==> src/rtl/golomb_issue_arbiter.sv <==
// Shares one Golomb coder between the DC and AC requesters: round-robin issue, tag pipe, result FIFO.
// Optional issue counters are enabled with `define GOLOMB_ARB_STATS_EN.
`timescale 1ns/1ps
module golomb_issue_arbiter #(
    parameter int unsigned LATENCY    = 2,
    parameter int unsigned FIFO_DEPTH = 4
) (
    input  logic        clk,
    input  logic        reset_n,
    input  logic        dc_valid,
    output logic        dc_ready,
    input  logic [31:0] dc_val,
    input  logic [2:0]  dc_k,
    input  logic        ac_valid,
    output logic        ac_ready,
    input  logic [31:0] ac_val,
    input  logic [2:0]  ac_k,
    input  logic        ac_is_level,
    input  logic        ac_minus,
    input  logic [1:0]  ac_setbit,
    output logic        eg_input_valid,
    output logic [31:0] eg_val,
    output logic [2:0]  eg_k,
    output logic        eg_is_ac_level,
    output logic        eg_is_ac_minus_n,
    output logic [1:0]  eg_is_add_setbit,
    input  logic        eg_output_valid,
    input  logic [31:0] eg_sum,
    input  logic [31:0] eg_len,
    output logic        out_valid,
    input  logic        out_ready,
    output logic [31:0] out_code,
    output logic [31:0] out_len,
    output logic        out_src,
    input  logic        flush_req,
    output logic        flush_done,
    output logic        err
`ifdef GOLOMB_ARB_STATS_EN
    ,
    output logic [15:0] stat_dc_cnt,
    output logic [15:0] stat_ac_cnt
`endif
);

    localparam int unsigned AW   = $clog2(FIFO_DEPTH);
    localparam int unsigned CW   = $clog2(FIFO_DEPTH + 1);
    localparam int unsigned OW   = $clog2(FIFO_DEPTH + LATENCY + 1);
    localparam int unsigned LAST = LATENCY - 1;

    typedef enum logic [1:0] {StRun, StDrain, StDone} state_e;

    state_e               r_state, w_state_next;
    logic                 r_prio_ac;
    logic [LATENCY-1:0]   r_tag_v, r_tag_src;
    logic [64:0]          r_mem [FIFO_DEPTH];
    logic [AW-1:0]        r_wptr, r_rptr;
    logic [CW-1:0]        r_count;
    logic                 r_err;

    logic [OW-1:0]        w_tag_cnt, w_occ;
    logic                 w_allow, w_pick_ac, w_pick_dc, w_issue;
    logic                 w_empty, w_full, w_pop, w_push, w_push_err, w_tag_err;
    logic [64:0]          w_head;

    always_comb begin
        w_tag_cnt = '0;
        for (int i = 0; i < LATENCY; i++) begin
            w_tag_cnt = w_tag_cnt + OW'(r_tag_v[i]);
        end
    end

    // Credit counts results still inside the coder, so the FIFO can always absorb them.
    assign w_occ   = OW'(r_count) + w_tag_cnt;
    assign w_allow = (r_state == StRun) && (w_occ < OW'(FIFO_DEPTH));

    assign w_pick_ac = ac_valid && (!dc_valid || r_prio_ac);
    assign w_pick_dc = dc_valid && !w_pick_ac;
    assign dc_ready  = w_allow && w_pick_dc;
    assign ac_ready  = w_allow && w_pick_ac;
    assign w_issue   = dc_ready || ac_ready;

    assign eg_input_valid = w_issue;

    always_comb begin
        eg_val           = '0;
        eg_k             = '0;
        eg_is_ac_level   = 1'b0;
        eg_is_ac_minus_n = 1'b0;
        eg_is_add_setbit = '0;
        if (dc_ready) begin
            eg_val = dc_val;
            eg_k   = dc_k;
        end else if (ac_ready) begin
            eg_val           = ac_val;
            eg_k             = ac_k;
            eg_is_ac_level   = ac_is_level;
            eg_is_ac_minus_n = ac_minus;
            eg_is_add_setbit = ac_setbit;
        end
    end

    assign w_empty    = (r_count == '0);
    assign w_full     = (r_count == CW'(FIFO_DEPTH));
    assign w_pop      = !w_empty && out_ready;
    // A result without a tag is dropped; a full FIFO accepts only alongside a pop.
    assign w_push     = eg_output_valid && r_tag_v[LAST] && (!w_full || w_pop);
    assign w_push_err = eg_output_valid && r_tag_v[LAST] && w_full && !w_pop;
    assign w_tag_err  = (eg_output_valid != r_tag_v[LAST]);

    assign w_head    = r_mem[r_rptr];
    assign out_valid = !w_empty;
    assign out_code  = w_empty ? '0 : w_head[64:33];
    assign out_len   = w_empty ? '0 : w_head[32:1];
    assign out_src   = w_empty ? 1'b0 : w_head[0];
    assign err       = r_err;

    always_comb begin
        w_state_next = r_state;
        case (r_state)
            StRun:   if (flush_req) w_state_next = StDrain;
            StDrain: if (w_occ == '0) w_state_next = StDone;
            StDone:  w_state_next = StRun;
            default: w_state_next = StRun;
        endcase
    end

    assign flush_done = (r_state == StDone);

    always_ff @(posedge clk) begin
        if (w_push) r_mem[r_wptr] <= {eg_sum, eg_len, r_tag_src[LAST]};
    end

    always_ff @(posedge clk or negedge reset_n) begin
        if (!reset_n) begin
            r_state   <= StRun;
            r_prio_ac <= 1'b0;
            r_tag_v   <= '0;
            r_tag_src <= '0;
            r_wptr    <= '0;
            r_rptr    <= '0;
            r_count   <= '0;
            r_err     <= 1'b0;
        end else begin
            r_state    <= w_state_next;
            if (w_issue) r_prio_ac <= dc_ready;
            r_tag_v[0]   <= w_issue;
            r_tag_src[0] <= ac_ready;
            for (int i = 1; i < LATENCY; i++) begin
                r_tag_v[i]   <= r_tag_v[i-1];
                r_tag_src[i] <= r_tag_src[i-1];
            end
            if (w_push) r_wptr <= r_wptr + 1'b1;
            if (w_pop)  r_rptr <= r_rptr + 1'b1;
            r_count <= r_count + CW'(w_push) - CW'(w_pop);
            if (w_tag_err || w_push_err) r_err <= 1'b1;
        end
    end

`ifdef GOLOMB_ARB_STATS_EN
    logic [15:0] r_dc_cnt, r_ac_cnt;

    always_ff @(posedge clk or negedge reset_n) begin
        if (!reset_n) begin
            r_dc_cnt <= '0;
            r_ac_cnt <= '0;
        end else if (flush_done) begin
            r_dc_cnt <= '0;
            r_ac_cnt <= '0;
        end else begin
            if (dc_ready && (r_dc_cnt != 16'hFFFF)) r_dc_cnt <= r_dc_cnt + 16'd1;
            if (ac_ready && (r_ac_cnt != 16'hFFFF)) r_ac_cnt <= r_ac_cnt + 16'd1;
        end
    end

    assign stat_dc_cnt = r_dc_cnt;
    assign stat_ac_cnt = r_ac_cnt;
`endif

endmodule
==> config.mk <==
export PLATFORM = asap7
export DESIGN_NAME = golomb_issue_arbiter
export DESIGN_NICKNAME = d
export VERILOG_FILES = /design/src/rtl/golomb_issue_arbiter.sv
export SDC_FILE = /design/constraint.sdc
export NUM_CORES = 1
export LEC_CHECK = 0
export BUFFER_PORTS_ARGS = -buffer_cell BUFx4_ASAP7_75t_R
export CAP_MARGIN = 20
export CORE_MARGIN = 1.5
export CORE_UTILIZATION = 55
export CORNER = BC
export DETAILED_ROUTE_END_ITERATION = 10
export PLACE_DENSITY = 0.86
export SYNTH_ARGS = -nofsm -noshare
export SYNTH_HDL_FRONTEND = slang
export SYNTH_SLANG_ARGS = --single-unit
==> constraint.sdc <==
# times in ps, capacitances in fF
create_clock -name clk -period 220 [get_ports clk]
set_input_delay 11 -clock clk [delete_from_list [all_inputs] [get_ports clk]]
set_output_delay 11 -clock clk [all_outputs]
set_load 2 [all_outputs]
# == Word-level counts from Yosys, hierarchy flattened ==
# Memories as Yosys holds them, arrays and structs flattened.
# Index checks and enable logic that the tools add are counted.
# word_totals
n_memories,1
register_bits,15
out_inout_bits,110
word_cells,63
mem_bits_rw,260
in_bits,145
# mem_list
name,depth,word_bits,read_ports,rd_ports_with_merged_regs,write_ports,line,source
r_mem,4,65,1,0,1,55,logic [64:0] r_mem [FIFO_DEPTH];
# classes
muxes,18
n_lt_le_gt_ge,1
eq_ne,6
addsub,6
reduce_logical,23
# ops
cell,count
32-bit 2-to-1 mux,4
1-bit logical AND,10
2-bit 2-to-1 mux,4
1-bit 2-to-1 mux,7
3-bit zero test,2
3-bit 2-to-1 mux,2
1-bit zero test,5
2-bit by 1-bit adder with 2-bit output (second input constant),2
1-bit logical OR,4
2-bit != test (second input constant),2
2-bit case mux with 2 select lines,1
3-bit by 1-bit adder with 3-bit output,1
3-bit by 2-bit adder with 3-bit output,1
3-bit == test (second input constant),1
3-bit < comparator (second input constant),1
3-bit by 1-bit subtractor with 3-bit output,1
1-bit by 1-bit adder with 2-bit output,1
2-bit by 1-bit == test with 1-bit output (second input constant),1
2-bit == test (second input constant),1
2-bit zero test,1
2-bit AND reduction,1
1-bit != test,1

# == Logic depth before layout (Yosys ltp) ==
# Gate-level depths: netlist (run 1).
# depth
word_depth,7
mapped_depth,9
mapped_depth_nobuf,7

# == Worst setup path before layout (run 1) ==
# Ideal clock, no wire load.
# synth_timing
path_kind,register to register
from,register r_tag_v[1]
to,register r_count[2]
required_time_ps,205.3
setup_ps,14.7
stages_incl_launch_ff,8
path_slack_ps,16.9
synth_period_minus_slack_ps,203.1
arrival_ps,188.4
cell_sequence,DFFASRHQNx1 INVx1 NAND2x1 XOR2x2 NOR2x1 FAx1 XNOR2x2 XNOR2x2
# synth_via
elab_chain_len,4
# synth_lines
item,line,source
from (decl),54,"logic [LATENCY-1:0] r_tag_v, r_tag_src;"
"from (signal, indexed assignment)",149,r_tag_v[i] <= r_tag_v[i-1];
1-bit logical AND (2 in series),106,assign w_push = eg_output_valid && r_tag_v[LAST] && (!w_full || w_pop);
3-bit by 1-bit adder with 3-bit output,154,r_count <= r_count + CW'(w_push) - CW'(w_pop);
3-bit by 1-bit subtractor with 3-bit output,154,
to (signal assigned),154,
to (decl),57,logic [CW-1:0] r_count;
# Every way passes these cells.
# A chain may end at the register's enable or synchronous reset.

# == Worst setup path after layout (run 1) ==
# layout_timing
from,register r_rptr[1]
to,output out_len[27]
# layout_via
elab_chain_len,2
# layout_lines
item,line,source
from (decl),56,"logic [AW-1:0] r_wptr, r_rptr;"
from (signal assigned),153,if (w_pop) r_rptr <= r_rptr + 1'b1;
memory read 4 x 65 bit,n/a,
32-bit 2-to-1 mux,113,assign out_len = w_empty ? '0 : w_head[32:1];
to (decl),33,"output logic [31:0] out_len,"
# Every way passes these cells.

==> results of run 1 <==
## kinds of logic (layout without fill, tap and decap cells)
group           count (synthesis)  in the layout
compound gates                509            509
xor+xnor                        6              6
simple gates                  489            489
fa+ha+maj                       2              2
flops                         275            275
other cells                     1             15
buf+inv                       431           1057
## flip-flops by register name, summed over array words and instances (netlist names)
register,flops
r_tag_v,2
r_wptr,2
r_mem,260
r_count,3
r_prio_ac,1
r_rptr,2
err,1
r_state,2
r_tag_src,2
## layout by cell type, fill, tap and decap left out, types with 2 or more instances in the layout
| cell type | n |
|---|---|
| XNOR2x2_ASAP7_75t_R | 5 |
| NOR3x1_ASAP7_75t_R | 2 |
| AND2x4_ASAP7_75t_R | 3 |
| INVx1_ASAP7_75t_R | 274 |
| BUFx16f_ASAP7_75t_R | 11 |
| INVx2_ASAP7_75t_R | 2 |
| NAND2x1_ASAP7_75t_R | 131 |
| AND2x2_ASAP7_75t_R | 41 |
| FAx1_ASAP7_75t_R | 2 |
| INVx3_ASAP7_75t_R | 2 |
| AND3x1_ASAP7_75t_R | 300 |
| AO21x1_ASAP7_75t_R | 210 |
| BUFx10_ASAP7_75t_R | 3 |
| TIEHIx1_ASAP7_75t_R | 15 |
| BUFx6f_ASAP7_75t_R | 175 |
| BUFx8_ASAP7_75t_R | 29 |
| AOI21x1_ASAP7_75t_R | 5 |
| AO21x2_ASAP7_75t_R | 50 |
| BUFx3_ASAP7_75t_R | 39 |
| DFFHQNx1_ASAP7_75t_R | 260 |
| BUFx4f_ASAP7_75t_R | 21 |
| NAND2x2_ASAP7_75t_R | 7 |
| DFFASRHQNx1_ASAP7_75t_R | 15 |
| OA211x2_ASAP7_75t_R | 133 |
| OAI21x1_ASAP7_75t_R | 2 |
| BUFx24_ASAP7_75t_R | 5 |
| BUFx12f_ASAP7_75t_R | 42 |
| BUFx4_ASAP7_75t_R | 150 |
| OA21x2_ASAP7_75t_R | 108 |
| BUFx2_ASAP7_75t_R | 304 |
## stage by stage
step	TNS [ps]	util (%)	setup WS (ps)
CTS	-5242	74.4	-60.5
detailed placement	0	63.1	3.94
global route	-8169	79.2	-67.4
finish	-6862	79.2	-63.8
global placement	0	63.1	6.74
floorplan	0	-	16.9
## critical path, delay by kind of cell, from the launching register on
kind                   cells  cell delay (ps)
AO/OA/AOI/OAI              2               74
buffers and inverters      2               44
flip-flops                 1               48
## Yosys cell counts
| cell type | count | share of area (%) |
|---|---|---|
| AND2x2_ASAP7_75t_R | 44 | 1.9 |
| AND3x1_ASAP7_75t_R | 300 | 13 |
| AND5x1_ASAP7_75t_R | 1 | 0.058 |
| AO21x1_ASAP7_75t_R | 210 | 9.1 |
| AO21x2_ASAP7_75t_R | 50 | 2.5 |
| AO221x1_ASAP7_75t_R | 1 | 0.072 |
| AOI21x1_ASAP7_75t_R | 5 | 0.29 |
| BUFx2_ASAP7_75t_R | 113 | 4.1 |
| BUFx3_ASAP7_75t_R | 33 | 1.4 |
| BUFx6f_ASAP7_75t_R | 9 | 0.65 |
| DFFASRHQNx1_ASAP7_75t_R | 15 | 2.8 |
| DFFHQNx1_ASAP7_75t_R | 260 | 38 |
| FAx1_ASAP7_75t_R | 2 | 0.20 |
| INVx1_ASAP7_75t_R | 276 | 6.0 |
| NAND2x1_ASAP7_75t_R | 137 | 5.9 |
| NAND2x2_ASAP7_75t_R | 1 | 0.072 |
| NAND3x1_ASAP7_75t_R | 1 | 0.080 |
| NOR2x1_ASAP7_75t_R | 2 | 0.087 |
| NOR3x1_ASAP7_75t_R | 2 | 0.16 |
| OA211x2_ASAP7_75t_R | 133 | 7.7 |
| OA21x2_ASAP7_75t_R | 108 | 5.5 |
| OAI21x1_ASAP7_75t_R | 2 | 0.12 |
| OR2x2_ASAP7_75t_R | 1 | 0.043 |
| TIEHIx1_ASAP7_75t_R | 1 | 0.022 |
| XNOR2x2_ASAP7_75t_R | 5 | 0.40 |
| XOR2x2_ASAP7_75t_R | 1 | 0.080 |
## metal layers
metal  vias to the layer above  share of wire (%)  global-route usage, %
M3                        1849                 49                   28.1
M7                           -                  0                      0
M2                        9771                 29                   29.0
M1                        6894                  -                      -
M5                           0                3.5                   2.46
M4                         247                 19                   5.80
M6                           0                  0                      0
## what timing repair did
item | 4_1_cts | 5_1_grt
gates cloned | 23 | 45
endpoints found under the setup margin | 108 | 338
pin swaps | 6 | 137
setup buffers | 24 | 41
resized for setup | 236 | 214
endpoints found under the hold margin | 280 | 35
hold buffers | 283 | 13
## power by group through the flow
stage          Combinational [mW]  Sequential [mW]  Clock [mW]
2_1_floorplan                4.45             4.06           0
3_3_place_gp                 5.87             4.10           0
3_5_place_dp                 5.93             4.11           0
4_1_cts                      7.12             4.04        1.50
5_1_grt                      7.79             4.10        1.56
6_report                     7.57             4.06        1.51
## final cells by class
cell class                 instances  area, um^2  area share (%)
multi-input combinational       1006        96.3            33.7
timing repair buffer             727        83.9            29.3
sequential                       275        81.5            28.5
inverter                         276        12.1            4.23
clock buffer                      52        7.39            2.58
tap                              140        4.08            1.43
tie                               15       0.656           0.229
clock inverter                     2       0.146          0.0510
## final timing paths
path	from	to	slack, ps	depth (start not counted)
hold reg to reg	r_tag_src[0]	r_tag_src[1]	31	1
hold / removal	eg_sum[16]	r_mem[1][49]	4	6
setup reg to reg	r_count[0]	r_count[2]	-34	11
max in group asynchronous	reset_n	r_state[1]	168	8
min in group asynchronous	reset_n	r_count[1]	9	7
setup / recovery	r_rptr[1]	out_len[27]	-64	4
==> impl_results.html, run 1 <==
<table>
<tr><th>Metric</th><th>Value</th></tr>
<tr><th colspan="2">Status</th></tr>
<tr><td>Result of the run</td><td>finished, violations left</td></tr>
<tr><td>Failing checks</td><td>negative setup slack</td></tr>
<tr><th colspan="2">STA</th></tr>
<tr><td>Worst clock skew</td><td>8.75 ps</td></tr>
<tr><td>Tightest Pin Transition</td><td>approximately 100 ps</td></tr>
<tr><td>Final Hold Slack</td><td>~4.3 ps</td></tr>
<tr><td>Unrepaired setup endpoints after global routing</td><td>yes</td></tr>
<tr><td>Count of pins over their slew limit</td><td>0</td></tr>
<tr><td>Crit share post-route</td><td>129%</td></tr>
<tr><td>Finish-stage setup viols</td><td>between 300 and 400</td></tr>
<tr><td>Final Worst Setup Slack</td><td>-63.8 ps</td></tr>
<tr><td>Max frequency</td><td>~3500 MHz</td></tr>
<tr><td>Final Critical Period</td><td>between 200 and 300 ps</td></tr>
<tr><td>Relative slew margins</td><td>67.7%</td></tr>
<tr><td>Total count of hold-check failures in the final report</td><td>0</td></tr>
<tr><th colspan="2">Pwr</th></tr>
<tr><td>Total power of the final layout</td><td>approximately 13 mW</td></tr>
<tr><td>Cell-internal power</td><td>around 8.7 mW</td></tr>
<tr><td>Worst vdd rail ir drop</td><td>around 14 mV</td></tr>
<tr><td>Switching Share</td><td>between 30% and 40%</td></tr>
<tr><td>Switch Pwr</td><td>approximately 4.5 mW</td></tr>
<tr><td>Logic gate share of total power</td><td>approximately 58%</td></tr>
<tr><td>Total power divided by cell area</td><td>roughly 46000 nW/um^2</td></tr>
<tr><td>Relative contribution of sequential cells to total power</td><td>between 30% and 40%</td></tr>
<tr><td>Part of the total power dissipated in the clock network</td><td>11.5%</td></tr>
<tr><td>Leakage component of the power</td><td>around 220 nW</td></tr>
<tr><th colspan="2">Synth</th></tr>
<tr><td>Area share of fa/ha/maj cells after synthesis</td><td>0.203%</td></tr>
<tr><td>Syn Inst Count</td><td>between 1500 and 2000</td></tr>
<tr><td>Number of distinct library cells after synthesis</td><td>26</td></tr>
<tr><td>Post-synthesis instance area</td><td>201 um^2</td></tr>
<tr><td>Largest family of logic cells by synthesized area</td><td>compound AO/OA/AOI/OAI gates</td></tr>
<tr><td>Synthesized flop and latch total</td><td>approximately 280</td></tr>
<tr><td>Simple-gate share of the synthesized area</td><td>a little over a fifth</td></tr>
<tr><td>Sequential-to-total area share from yosys stat</td><td>40.5%</td></tr>
<tr><td>Xor-xnor portion of the synthesized cell area</td><td>less than 1%</td></tr>
<tr><td>Synthesized area per cell</td><td>0.118 um^2</td></tr>
<tr><td>Yosys warnings</td><td>1</td></tr>
<tr><td>Share of the synthesized area in compound gates (AO/OA/AOI/OAI)</td><td>around a quarter</td></tr>
<tr><th colspan="2">Die</th></tr>
<tr><td>Width of the die</td><td>22.1 um</td></tr>
<tr><td>Boundary Pins</td><td>approximately 260</td></tr>
<tr><td>Die height</td><td>around 22 um</td></tr>
<tr><td>Initial Util</td><td>55.8%</td></tr>
<tr><td>Area of the core</td><td>361 um^2</td></tr>
<tr><td>FP Rows</td><td>70</td></tr>
<tr><td>DIE AREA</td><td>490 um^2</td></tr>
<tr><th colspan="2">Routing</th></tr>
<tr><td>Drc violations</td><td>0</td></tr>
<tr><td>Routed wl M4</td><td>between 1 and 1.5 mm</td></tr>
<tr><td>M3 Routed Length</td><td>3.15 mm</td></tr>
<tr><td>Vias</td><td>around 19000</td></tr>
<tr><td>Post-detailed-routing wire length</td><td>roughly 6.4 mm</td></tr>
<tr><td>Average wire length per cell after detail routing</td><td>between 2 and 3 um</td></tr>
<tr><td>Average vias per placed instance</td><td>between 7 and 8</td></tr>
<tr><td>DR iter-0 viols</td><td>about 460</td></tr>
<tr><td>First-pass iteration count of the detailed router</td><td>5</td></tr>
<tr><td>Count of nets left with antenna violations after detail routing</td><td>0</td></tr>
<tr><td>Sum of routed wire segments on M2</td><td>1.86 mm</td></tr>
<tr><th colspan="2">Critical path</th></tr>
<tr><td>Highest-delay cell along the critical path</td><td>OA211x2_ASAP7_75t_R</td></tr>
<tr><td>Crit. End Element</td><td>output pin</td></tr>
<tr><td>Slowest Stage Delay on Critical Path</td><td>roughly 54 ps</td></tr>
<tr><td>Endpoint required time on the critical path</td><td>209 ps</td></tr>
<tr><td>Crit path DAT</td><td>approximately 270 ps</td></tr>
<tr><td>CP max FO</td><td>66</td></tr>
<tr><td>Critical-path cell list</td><td>BUFx8 -&gt; OA211x2 -&gt; OA21x2 -&gt; BUFx6f</td></tr>
<tr><td>Classification of the worst setup path</td><td>flop to output pin</td></tr>
<tr><td>Worst Setup Start Kind</td><td>flop</td></tr>
<tr><th colspan="2">Clocking</th></tr>
<tr><td>Clock Sinks</td><td>275</td></tr>
<tr><td>Clock slew seen by the registers of the worst setup and hold paths</td><td>around 13 ps</td></tr>
<tr><td>Clock latency of the later-clocked register in the worst-skew pair</td><td>slightly below 80 ps</td></tr>
<tr><td>Root Buffer Master</td><td>BUFx4_ASAP7_75t_R</td></tr>
<tr><td>Maximum level of the CTS H-tree</td><td>1</td></tr>
<tr><td>Clock tree from TritonCTS</td><td>built</td></tr>
<tr><td>Clock buffers created by TritonCTS</td><td>31</td></tr>
<tr><td>Maximum buffer depth of the clock tree</td><td>3</td></tr>
<tr><th colspan="2">Finish</th></tr>
<tr><td>Area delta synth-&gt;final</td><td>42.0%</td></tr>
<tr><td>Fin cells</td><td>between 2000 and 2500</td></tr>
<tr><td>Fill cell count</td><td>approximately 1400</td></tr>
<tr><td>Ant. Diodes</td><td>0</td></tr>
<tr><td>Net total in the final layout</td><td>2479</td></tr>
<tr><td>Cell area after layout</td><td>286 um^2</td></tr>
<tr><td>Layout cell share with drive strength beyond 1</td><td>about half</td></tr>
<tr><th colspan="2">Job</th></tr>
<tr><td># Max-Cap Violations</td><td>0</td></tr>
<tr><th colspan="2">GRT</th></tr>
<tr><td>Overall overflow remaining after global route</td><td>0</td></tr>
<tr><td>Global-route usage over all layers</td><td>~13%</td></tr>
<tr><td>Pin count of the biggest net entering global routing</td><td>approximately 80</td></tr>
<tr><td>Number of global-route vias before repair</td><td>16600</td></tr>
<tr><td>Global-route wire length before repair</td><td>about 8.6 mm</td></tr>
<tr><th colspan="2">Worst hold path</th></tr>
<tr><td>Worst hold path type</td><td>primary input to flop</td></tr>
<tr><th colspan="2">Place</th></tr>
<tr><td>Final GP Congestion</td><td>between 0.6 and 0.7</td></tr>
<tr><td>Count of buffers from port buffering</td><td>between 200 and 300</td></tr>
<tr><td>Number of placed instances, taps included</td><td>roughly 2000</td></tr>
<tr><td>Total cell area at the placement stage</td><td>228 um^2</td></tr>
<tr><td>Detailed placer's ending HPWL</td><td>3.20 mm</td></tr>
</table>
(Power assumes the default switching activity.)
==> run 2: changes to the inputs <==
--- a/config.mk
+++ b/config.mk
@@ -12,6 +12,7 @@
 export CORNER = BC
 export DETAILED_ROUTE_END_ITERATION = 10
 export PLACE_DENSITY = 0.86
+export SKIP_CTS_REPAIR_TIMING = 1
 export SYNTH_ARGS = -nofsm -noshare
 export SYNTH_HDL_FRONTEND = slang
 export SYNTH_SLANG_ARGS = --single-unit
==> run 2 against run 1 <==
The run still ends with negative setup slack unresolved. Largest cell class unchanged. Worst setup slack got worse by 4.9 ps. Wire length decreased by 5.7%. First-iteration DRC count increased by 9.9%. Cell count decreased by 0.76%. Critical path depth increased by 3.
==> impl_results.html, run 2 (synthesis gave the netlist of run 1 again) <==
<table>
<tr><th>Metric</th><th>Value</th></tr>
<tr><th colspan="2">Status</th></tr>
<tr><td>Result of the run</td><td>finished, violations left</td></tr>
<tr><td>Failing checks</td><td>negative setup slack</td></tr>
<tr><th colspan="2">Finish</th></tr>
<tr><td>Area delta synth-&gt;final</td><td>39.3%</td></tr>
<tr><td>Net total in the final layout</td><td>2460 (-0.77%)</td></tr>
<tr><td>Commonest non-fill, non-tap cells in the layout</td><td>310 x BUFx2_ASAP7_75t_R, 300 x AND3x1_ASAP7_75t_R, 275 x INVx1_ASAP7_75t_R, 260 x DFFHQNx1_ASAP7_75t_R, 210 x AO21x1_ASAP7_75t_R</td></tr>
<tr><td>Fin cells</td><td>2474 (-0.76%)</td></tr>
<tr><td>Layout cell share with drive strength beyond 1</td><td>48.2% (-0.079 points)</td></tr>
<tr><td>Flip-flop count of the largest register after layout</td><td>260 (unchanged)</td></tr>
<tr><td>Ant. Diodes</td><td>0 (unchanged)</td></tr>
<tr><td>Most frequent standard cell in the layout excluding fill and tap cells</td><td>BUFx2_ASAP7_75t_R</td></tr>
<tr><td>Largest registers</td><td>r_mem x260, r_count x3</td></tr>
<tr><td>Fill cell count</td><td>1446 (+6.2%)</td></tr>
<tr><td>Register with the most flip-flops</td><td>r_mem</td></tr>
<tr><th colspan="2">Worst hold path</th></tr>
<tr><td>Worst hold path stage count</td><td>6 (unchanged)</td></tr>
<tr><td>Worst hold path type</td><td>primary input to flop</td></tr>
<tr><td>Worst Hold End</td><td>r_mem[1][49]</td></tr>
<tr><td>Worst Min Path Start</td><td>eg_sum[16]</td></tr>
<tr><th colspan="2">Pwr</th></tr>
<tr><td>Part of the total power dissipated in the clock network</td><td>11.5% (about the same)</td></tr>
<tr><td>Leakage component of the power</td><td>205 nW (-5.5%)</td></tr>
<tr><td>Cell-internal power</td><td>8.74 mW (+0.58%)</td></tr>
<tr><td>Total power divided by cell area</td><td>47000 nW/um^2 (+2.2%)</td></tr>
<tr><td>Total power of the final layout</td><td>13.2 mW (+0.27%)</td></tr>
<tr><td>Logic gate share of total power</td><td>57.6% (about the same)</td></tr>
<tr><td>Switching Share</td><td>33.7% (-0.20 points)</td></tr>
<tr><td>Worst vdd rail ir drop</td><td>12.6 mV (-7.1%)</td></tr>
<tr><td>Switch Pwr</td><td>4.45 mW (-0.34%)</td></tr>
<tr><td>Relative contribution of sequential cells to total power</td><td>30.9% (about the same)</td></tr>
<tr><th colspan="2">Critical path</th></tr>
<tr><td>Cell depth of the worst flop-to-flop path</td><td>12 (+1)</td></tr>
<tr><td>R2r setup slk</td><td>-43 ps (-9 ps)</td></tr>
<tr><td>Crit. End Element</td><td>output pin</td></tr>
<tr><td>Worst path most repeated cell</td><td>OA21x2_ASAP7_75t_R</td></tr>
<tr><td>R2R Path Start</td><td>r_count[0]</td></tr>
<tr><td>Critical-path cell list</td><td>FAx1 -&gt; INVx1 -&gt; OA21x2 -&gt; OA21x2 -&gt; BUFx4f -&gt; AND3x1 -&gt; BUFx4</td></tr>
<tr><td>Crit path DAT</td><td>278 ps (+5 ps)</td></tr>
<tr><td>Levels on crit path</td><td>7 (+3)</td></tr>
<tr><td>Worst Setup Start Kind</td><td>flop</td></tr>
<tr><td>Slowest Stage Delay on Critical Path</td><td>49 ps (-5 ps)</td></tr>
<tr><td>End of the worst register-to-register path</td><td>r_count[2]</td></tr>
<tr><td>Endpoint required time on the critical path</td><td>209 ps (about the same)</td></tr>
<tr><td>Largest delay share family, worst path</td><td>buffers and inverters</td></tr>
<tr><td>Classification of the worst setup path</td><td>flop to output pin</td></tr>
<tr><td>Buffers and inverters on the worst path</td><td>3 (+1)</td></tr>
<tr><td>Highest-delay cell along the critical path</td><td>DFFASRHQNx1_ASAP7_75t_R</td></tr>
<tr><td>CP max FO</td><td>9 (-86%)</td></tr>
<tr><th colspan="2">Place</th></tr>
<tr><td>Count of buffers from port buffering</td><td>254 (unchanged)</td></tr>
<tr><td>Detailed placer's ending HPWL</td><td>3.20 mm (unchanged)</td></tr>
<tr><td>Number of placed instances, taps included</td><td>2025 (unchanged)</td></tr>
<tr><td>Final GP Congestion</td><td>0.623 (unchanged)</td></tr>
<tr><th colspan="2">Die</th></tr>
<tr><td>Die height</td><td>22.1 um (unchanged)</td></tr>
<tr><td>Initial Util</td><td>55.8% (unchanged)</td></tr>
<tr><td>Width of the die</td><td>22.1 um (unchanged)</td></tr>
<tr><td>Area of the core</td><td>361 um^2 (unchanged)</td></tr>
<tr><td>Boundary Pins</td><td>255 (unchanged)</td></tr>
<tr><td>DIE AREA</td><td>490 um^2 (unchanged)</td></tr>
<tr><td>FP Rows</td><td>70 (unchanged)</td></tr>
<tr><th colspan="2">Routing</th></tr>
<tr><td>Count of nets left with antenna violations after detail routing</td><td>0 (unchanged)</td></tr>
<tr><td>Average wire length per cell after detail routing</td><td>2.45 um (-5.0%)</td></tr>
<tr><td>Routed wl M4</td><td>1.10 mm (-7.9%)</td></tr>
<tr><td>Vias</td><td>18500 (-1.4%)</td></tr>
<tr><td>DR iter-0 viols</td><td>501 (+9.9%)</td></tr>
<tr><td>M3 Routed Length</td><td>2.97 mm (-5.9%)</td></tr>
<tr><td>Average vias per placed instance</td><td>7.47 (-0.69%)</td></tr>
<tr><td>Drc violations</td><td>0 (unchanged)</td></tr>
<tr><td>First-pass iteration count of the detailed router</td><td>5 (unchanged)</td></tr>
<tr><td>Post-detailed-routing wire length</td><td>6.06 mm (-5.7%)</td></tr>
<tr><td>Sum of routed wire segments on M2</td><td>1.79 mm (-3.4%)</td></tr>
<tr><th colspan="2">STA</th></tr>
<tr><td>Final Critical Period</td><td>289 ps (+4.88 ps)</td></tr>
<tr><td>Worst clock skew</td><td>7.11 ps (-1.64 ps)</td></tr>
<tr><td>Finish-stage setup viols</td><td>369 (+16%)</td></tr>
<tr><td>Crit share post-route</td><td>131% (+2.2 points)</td></tr>
<tr><td>Final Worst Setup Slack</td><td>-68.7 ps (-4.88 ps)</td></tr>
<tr><td>Max frequency</td><td>3460 MHz (-1.7%)</td></tr>
<tr><td>Unrepaired setup endpoints after global routing</td><td>yes</td></tr>
<tr><td>Count of pins over their slew limit</td><td>0 (unchanged)</td></tr>
<tr><td>Relative slew margins</td><td>72.8% (+5.1 points)</td></tr>
<tr><td>Tightest Pin Transition</td><td>87.1 ps (-16.4 ps)</td></tr>
<tr><td>Total count of hold-check failures in the final report</td><td>0 (unchanged)</td></tr>
<tr><th colspan="2">Job</th></tr>
<tr><td># Max-Cap Violations</td><td>0 (unchanged)</td></tr>
<tr><th colspan="2">GRT</th></tr>
<tr><td>Global-route wire length before repair</td><td>7.37 mm (-14%)</td></tr>
<tr><td>Pin count of the biggest net entering global routing</td><td>109 (+33%)</td></tr>
<tr><td>Number of global-route vias before repair</td><td>14600 (-12%)</td></tr>
<tr><td>Overall overflow remaining after global route</td><td>0 (unchanged)</td></tr>
<tr><td>Global-route usage over all layers</td><td>11.4% (-2.0 points)</td></tr>
<tr><th colspan="2">Clocking</th></tr>
<tr><td>Root Buffer Master</td><td>BUFx4_ASAP7_75t_R</td></tr>
<tr><td>Clock slew seen by the registers of the worst setup and hold paths</td><td>12 ps (about the same)</td></tr>
<tr><td>Maximum level of the CTS H-tree</td><td>1 (unchanged)</td></tr>
<tr><td>Clock latency of the later-clocked register in the worst-skew pair</td><td>78 ps (-2 ps)</td></tr>
<tr><td>Clock tree from TritonCTS</td><td>built</td></tr>
<tr><td>Maximum buffer depth of the clock tree</td><td>3 (unchanged)</td></tr>
<tr><td>Clock Sinks</td><td>275 (unchanged)</td></tr>
<tr><td>Clock buffers created by TritonCTS</td><td>31 (unchanged)</td></tr>
</table>
## run 2: cell types whose count changed in the layout (fill, tap and decap cells not counted), sizes merged
cell / previous run / this run
BUF: 779 / 760
## run 2: worst max-delay path by stage
stage	from	to	slack, ps
after floorplan	r_tag_v[1]	r_count[2]	17
after global placement	r_tag_v[1]	r_mem[2][58]	7
after detailed placement	r_tag_v[1]	r_mem[2][61]	4
after CTS	r_tag_v[1]	eg_val[25]	-69
after global routing	r_tag_v[1]	eg_val[10]	-77
final	r_tag_v[0]	eg_is_ac_level	-69
## run 2: final cells by class
cell class / count / area (um^2) / area share (%)
well taps: 140 / 4.08 / 1.45
flip-flops and latches: 275 / 81.5 / 29.0
repair buffers: 708 / 78.1 / 27.8
clock inverters: 2 / 0.146 / 0.0519
tie cells: 15 / 0.656 / 0.234
multi-input cells: 1006 / 96.7 / 34.5
inverters: 276 / 12.1 / 4.31
clock buffers: 52 / 7.39 / 2.63
## run 2: metal layers
layer | track usage, % | part of all wire [%] | vias up
M3 | 21.9 | 49 | 1851
M7 | 0 | 0 | -
M5 | 2.33 | 3.2 | 6
M4 | 6.05 | 18 | 225
M6 | 0 | 0.066 | 2
M1 | - | - | 6856
M2 | 25.7 | 30 | 9550
## run 2: power groups by stage
stage	sequential, mW	clock, mW	combinational (mW)
floorplan	4.06	0	4.45
global placement	4.10	0	5.87
detailed placement	4.11	0	5.93
CTS	4.05	1.50	5.95
global route	4.12	1.56	7.83
finish	4.08	1.51	7.60
## run 2: per-stage QoR
| step | hold slack (ps) | TNS [ps] | utilization [%] | setup WS (ps) | cell area (um^2) |
|---|---|---|---|---|---|
| finish | 2.75 | -8045 | 77.7 | -68.7 | 281 |
| global route | 1.25 | -10105 | 77.7 | -77.2 | 281 |
| CTS | -67.1 | -6266 | 65.2 | -69.3 | 235 |
| detailed placement | 20.2 | 0 | 63.1 | 3.94 | 228 |
| global placement | 20.1 | 0 | 63.1 | 6.74 | 228 |
| floorplan | -5.90 | 0 | - | 16.9 | 202 |
## run 2: worst reg2reg max path, stage delays in order (launching register included)
cell and delay (ps):
DFFASRHQNx1_ASAP7_75t_R 48, BUFx3_ASAP7_75t_R 19, BUFx6f_ASAP7_75t_R 14, NAND3x2_ASAP7_75t_R 19, BUFx6f_ASAP7_75t_R 21, BUFx6f_ASAP7_75t_R 14
BUFx6f_ASAP7_75t_R 11, BUFx6f_ASAP7_75t_R 11, AND2x4_ASAP7_75t_R 14, NAND2x2_ASAP7_75t_R 7, FAx1_ASAP7_75t_R 17, XNOR2x2_ASAP7_75t_R 29
XNOR2x2_ASAP7_75t_R 21
==> run 3: changes to the inputs <==
--- a/config.mk
+++ b/config.mk
@@ -5,12 +5,14 @@
 export SDC_FILE = /design/constraint.sdc
 export NUM_CORES = 1
 export LEC_CHECK = 0
-export BUFFER_PORTS_ARGS = -buffer_cell BUFx4_ASAP7_75t_R
+export BUFFER_PORTS_ARGS = -buffer_cell BUFx2_ASAP7_75t_R
 export CAP_MARGIN = 20
 export CORE_MARGIN = 1.5
 export CORE_UTILIZATION = 55
 export CORNER = BC
+export CTS_BUF_LIST = BUFx16f_ASAP7_75t_R
 export DETAILED_ROUTE_END_ITERATION = 10
+export HOLD_SLACK_MARGIN = 15.0
 export PLACE_DENSITY = 0.86
 export SKIP_CTS_REPAIR_TIMING = 1
 export SYNTH_ARGS = -nofsm -noshare
==> run 3 against run 2 <==
The run still ends with negative setup slack unresolved. Cell count is 5.4% lower. Critical path depth did not move. Worst setup slack better by 27 ps. Global-route usage decreased by 0.28 points. Critical endpoint is now eg_is_ac_minus_n.
==> impl_results.html, run 3 (synthesis gave the netlist of run 1 again) <==
<table>
<tr><th>Metric</th><th>Value</th></tr>
<tr><th colspan="2">Status</th></tr>
<tr><td>Result of the run</td><td>finished, violations left</td></tr>
<tr><td>Failing checks</td><td>negative setup slack</td></tr>
<tr><th colspan="2">Pwr</th></tr>
<tr><td>Leakage component of the power</td><td>174 nW (-15%)</td></tr>
<tr><td>Cell-internal power</td><td>8.06 mW (-7.8%)</td></tr>
<tr><td>Switching Share</td><td>34.7% (+0.99 points)</td></tr>
<tr><td>Switch Pwr</td><td>4.28 mW (-3.7%)</td></tr>
<tr><td>Total power divided by cell area</td><td>47800 nW/um^2 (+1.8%)</td></tr>
<tr><td>Worst vdd rail ir drop</td><td>14.4 mV (+14%)</td></tr>
<tr><td>Total power of the final layout</td><td>12.3 mW (-6.4%)</td></tr>
<tr><td>Logic gate share of total power</td><td>55.6% (-2.0 points)</td></tr>
<tr><td>Part of the total power dissipated in the clock network</td><td>11.5% (about the same)</td></tr>
<tr><td>Relative contribution of sequential cells to total power</td><td>32.9% (+2.0 points)</td></tr>
<tr><th colspan="2">STA</th></tr>
<tr><td>Relative slew margins</td><td>70.1% (-2.7 points)</td></tr>
<tr><td>Total count of hold-check failures in the final report</td><td>0 (unchanged)</td></tr>
<tr><td>Finish-stage setup viols</td><td>126 (-66%)</td></tr>
<tr><td>Unrepaired setup endpoints after global routing</td><td>yes</td></tr>
<tr><td>Worst clock skew</td><td>4.72 ps (-2.39 ps)</td></tr>
<tr><td>Count of pins over their slew limit</td><td>0 (unchanged)</td></tr>
<tr><td>Final Worst Setup Slack</td><td>-41.2 ps (+27.5 ps)</td></tr>
<tr><td>Setup TNS</td><td>-2399 ps (+5647 ps)</td></tr>
<tr><td>Tightest Pin Transition</td><td>95.6 ps (+8.54 ps)</td></tr>
<tr><td>Max frequency</td><td>3830 MHz (+11%)</td></tr>
<tr><td>Final Critical Period</td><td>261 ps (-27.5 ps)</td></tr>
<tr><td>Crit share post-route</td><td>119% (-12 points)</td></tr>
<tr><th colspan="2">Finish</th></tr>
<tr><td>Register with the most flip-flops</td><td>r_mem</td></tr>
<tr><td>Cell area after layout</td><td>258 um^2 (-8.1%)</td></tr>
<tr><td>Largest registers</td><td>r_mem x260, r_count x3</td></tr>
<tr><td>Flip-flop count of the largest register after layout</td><td>260 (unchanged)</td></tr>
<tr><td>Most frequent standard cell in the layout excluding fill and tap cells</td><td>BUFx2_ASAP7_75t_R</td></tr>
<tr><td>Net total in the final layout</td><td>2340 (-4.9%)</td></tr>
<tr><td>Ant. Diodes</td><td>0 (unchanged)</td></tr>
<tr><td>Area delta synth-&gt;final</td><td>28.1%</td></tr>
<tr><td>Final cell utilization of the core</td><td>71.4% (-6.3 points)</td></tr>
<tr><td>Commonest non-fill, non-tap cells in the layout</td><td>395 x BUFx2_ASAP7_75t_R, 300 x AND3x1_ASAP7_75t_R, 276 x INVx1_ASAP7_75t_R, 260 x DFFHQNx1_ASAP7_75t_R, 210 x AO21x1_ASAP7_75t_R</td></tr>
<tr><td>Layout cell share with drive strength beyond 1</td><td>44.8% (-3.4 points)</td></tr>
<tr><th colspan="2">Clocking</th></tr>
<tr><td>Root Buffer Master</td><td>BUFx16f_ASAP7_75t_R</td></tr>
<tr><td>Clock slew seen by the registers of the worst setup and hold paths</td><td>20 ps (+7 ps)</td></tr>
<tr><td>Maximum level of the CTS H-tree</td><td>1 (unchanged)</td></tr>
<tr><td>Clock latency of the later-clocked register in the worst-skew pair</td><td>53 ps (-25 ps)</td></tr>
<tr><td>Clock tree from TritonCTS</td><td>built</td></tr>
<tr><td>Clock Sinks</td><td>275 (unchanged)</td></tr>
<tr><td>Maximum buffer depth of the clock tree</td><td>3 (unchanged)</td></tr>
<tr><td>Clock buffers created by TritonCTS</td><td>15 (-52%)</td></tr>
<tr><th colspan="2">Critical path</th></tr>
<tr><td>R2r setup slk</td><td>-4 ps (+39 ps)</td></tr>
<tr><td>Slowest Stage Delay on Critical Path</td><td>52 ps (+3 ps)</td></tr>
<tr><td>Highest-delay cell along the critical path</td><td>DFFASRHQNx1_ASAP7_75t_R</td></tr>
<tr><td>Largest delay share family, worst path</td><td>buffers and inverters</td></tr>
<tr><td>Classification of the worst setup path</td><td>flop to output pin</td></tr>
<tr><td>Worst Setup Start Kind</td><td>flop</td></tr>
<tr><td>CP max FO</td><td>6 (-3)</td></tr>
<tr><td>Crit. End Element</td><td>output pin</td></tr>
<tr><td>Crit path DAT</td><td>250 ps (-27 ps)</td></tr>
<tr><td>Endpoint required time on the critical path</td><td>209 ps (about the same)</td></tr>
<tr><td>Buffers and inverters on the worst path</td><td>3 (unchanged)</td></tr>
<tr><td>Worst path most repeated cell</td><td>OA21x2_ASAP7_75t_R</td></tr>
<tr><td>Critical-path cell list</td><td>FAx1 -&gt; INVx1 -&gt; OA21x2 -&gt; OA21x2 -&gt; BUFx3 -&gt; AND3x1 -&gt; BUFx2</td></tr>
<tr><th colspan="2">Routing</th></tr>
<tr><td>Count of nets left with antenna violations after detail routing</td><td>0 (unchanged)</td></tr>
<tr><td>Average wire length per cell after detail routing</td><td>2.37 um (-3.4%)</td></tr>
<tr><td>First-pass iteration count of the detailed router</td><td>4 (-1)</td></tr>
<tr><td>DR iter-0 viols</td><td>511 (+2.0%)</td></tr>
<tr><td>Vias</td><td>17400 (-5.9%)</td></tr>
<tr><td>Drc violations</td><td>0 (unchanged)</td></tr>
<tr><td>Average vias per placed instance</td><td>7.43 (-0.58%)</td></tr>
<tr><td>Post-detailed-routing wire length</td><td>5.54 mm (-8.6%)</td></tr>
<tr><th colspan="2">GRT</th></tr>
<tr><td>Pin count of the biggest net entering global routing</td><td>107 (-1.8%)</td></tr>
<tr><td>Global-route wire length before repair</td><td>7.18 mm (-2.5%)</td></tr>
<tr><td>Overall overflow remaining after global route</td><td>0 (unchanged)</td></tr>
<tr><td>Number of global-route vias before repair</td><td>14100 (-3.4%)</td></tr>
<tr><td>Global-route usage over all layers</td><td>11.1% (-0.28 points)</td></tr>
<tr><th colspan="2">Die</th></tr>
<tr><td>Die height</td><td>22.1 um (unchanged)</td></tr>
<tr><td>Initial Util</td><td>55.8% (unchanged)</td></tr>
<tr><td>Area of the core</td><td>361 um^2 (unchanged)</td></tr>
<tr><td>Boundary Pins</td><td>255 (unchanged)</td></tr>
<tr><td>DIE AREA</td><td>490 um^2 (unchanged)</td></tr>
<tr><td>Width of the die</td><td>22.1 um (unchanged)</td></tr>
<tr><td>FP Rows</td><td>70 (unchanged)</td></tr>
<tr><th colspan="2">Job</th></tr>
<tr><td># Max-Cap Violations</td><td>0 (unchanged)</td></tr>
<tr><th colspan="2">Place</th></tr>
<tr><td>Count of buffers from port buffering</td><td>254 (unchanged)</td></tr>
<tr><td>Detailed placer's ending HPWL</td><td>3.13 mm (-2.2%)</td></tr>
<tr><td>Final GP Congestion</td><td>0.620 (-0.43%)</td></tr>
<tr><td>Total cell area at the placement stage</td><td>219 um^2 (-3.9%)</td></tr>
<tr><th colspan="2">Worst hold path</th></tr>
<tr><td>Worst hold path type</td><td>primary input to flop</td></tr>
</table>
-- run 3: path summary, 6_finish.rpt --
check / from / endpoint / depth (start not counted)
setup / recovery: r_count[0] / eg_is_ac_minus_n / 7
hold / removal: eg_sum[9] / r_mem[1][42] / 6
setup reg to reg: r_tag_v[1] / r_mem[0][40] / 6
hold reg to reg: r_tag_src[0] / r_tag_src[1] / 1
max in group asynchronous: reset_n / r_rptr[1] / 6
min in group asynchronous: reset_n / r_state[0] / 6
-- run 3: tightest hold or removal path, stage by stage --
cell	delay (ps)
BUFx2_ASAP7_75t_R	10
BUFx2_ASAP7_75t_R	12
BUFx2_ASAP7_75t_R	12
BUFx2_ASAP7_75t_R	15
AND3x1_ASAP7_75t_R	11
AO21x1_ASAP7_75t_R	12
-- run 3: through the flow --
stage	setup WS (ps)	cells	hold WS (ps)
after floorplan	16.9	1727	-5.90
after global placement	7.87	2023	16.6
after detailed placement	2.96	2023	17.8
after CTS	-40.8	2048	-38.0
after global routing	-46.0	2341	16.6
final	-41.2	2341	16.2
-- run 3: cell type report --
cell class / instances / area, um^2
fillers: 1588 / 103
multi-input cells: 1006 / 96.4
flip-flops and latches: 275 / 81.5
repair buffers: 604 / 57.0
inverters: 276 / 12.1
clock buffers: 17 / 5.45
well taps: 140 / 4.08
clock inverters: 8 / 0.816
tie cells: 15 / 0.656
-- run 3: per-layer routing --
layer  GRT usage, %  up-vias  wire length (um)
M1                -     6603                 -
M2             24.4     9063              1680
M3             22.5     1532              2770
M4             5.33      197               911
M5             2.02        0               180
M6                0        0                 0
M7                0        -                 0
-- run 3: power by group through the flow --
stage | clock [mW] | combinational [mW] | sequential (mW)
floorplan | 0 | 4.45 | 4.06
CTS | 1.41 | 5.52 | 4.05
finish | 1.41 | 6.86 | 4.06
global route | 1.46 | 7.10 | 4.10
detailed placement | 0 | 5.49 | 4.12
global placement | 0 | 5.44 | 4.10
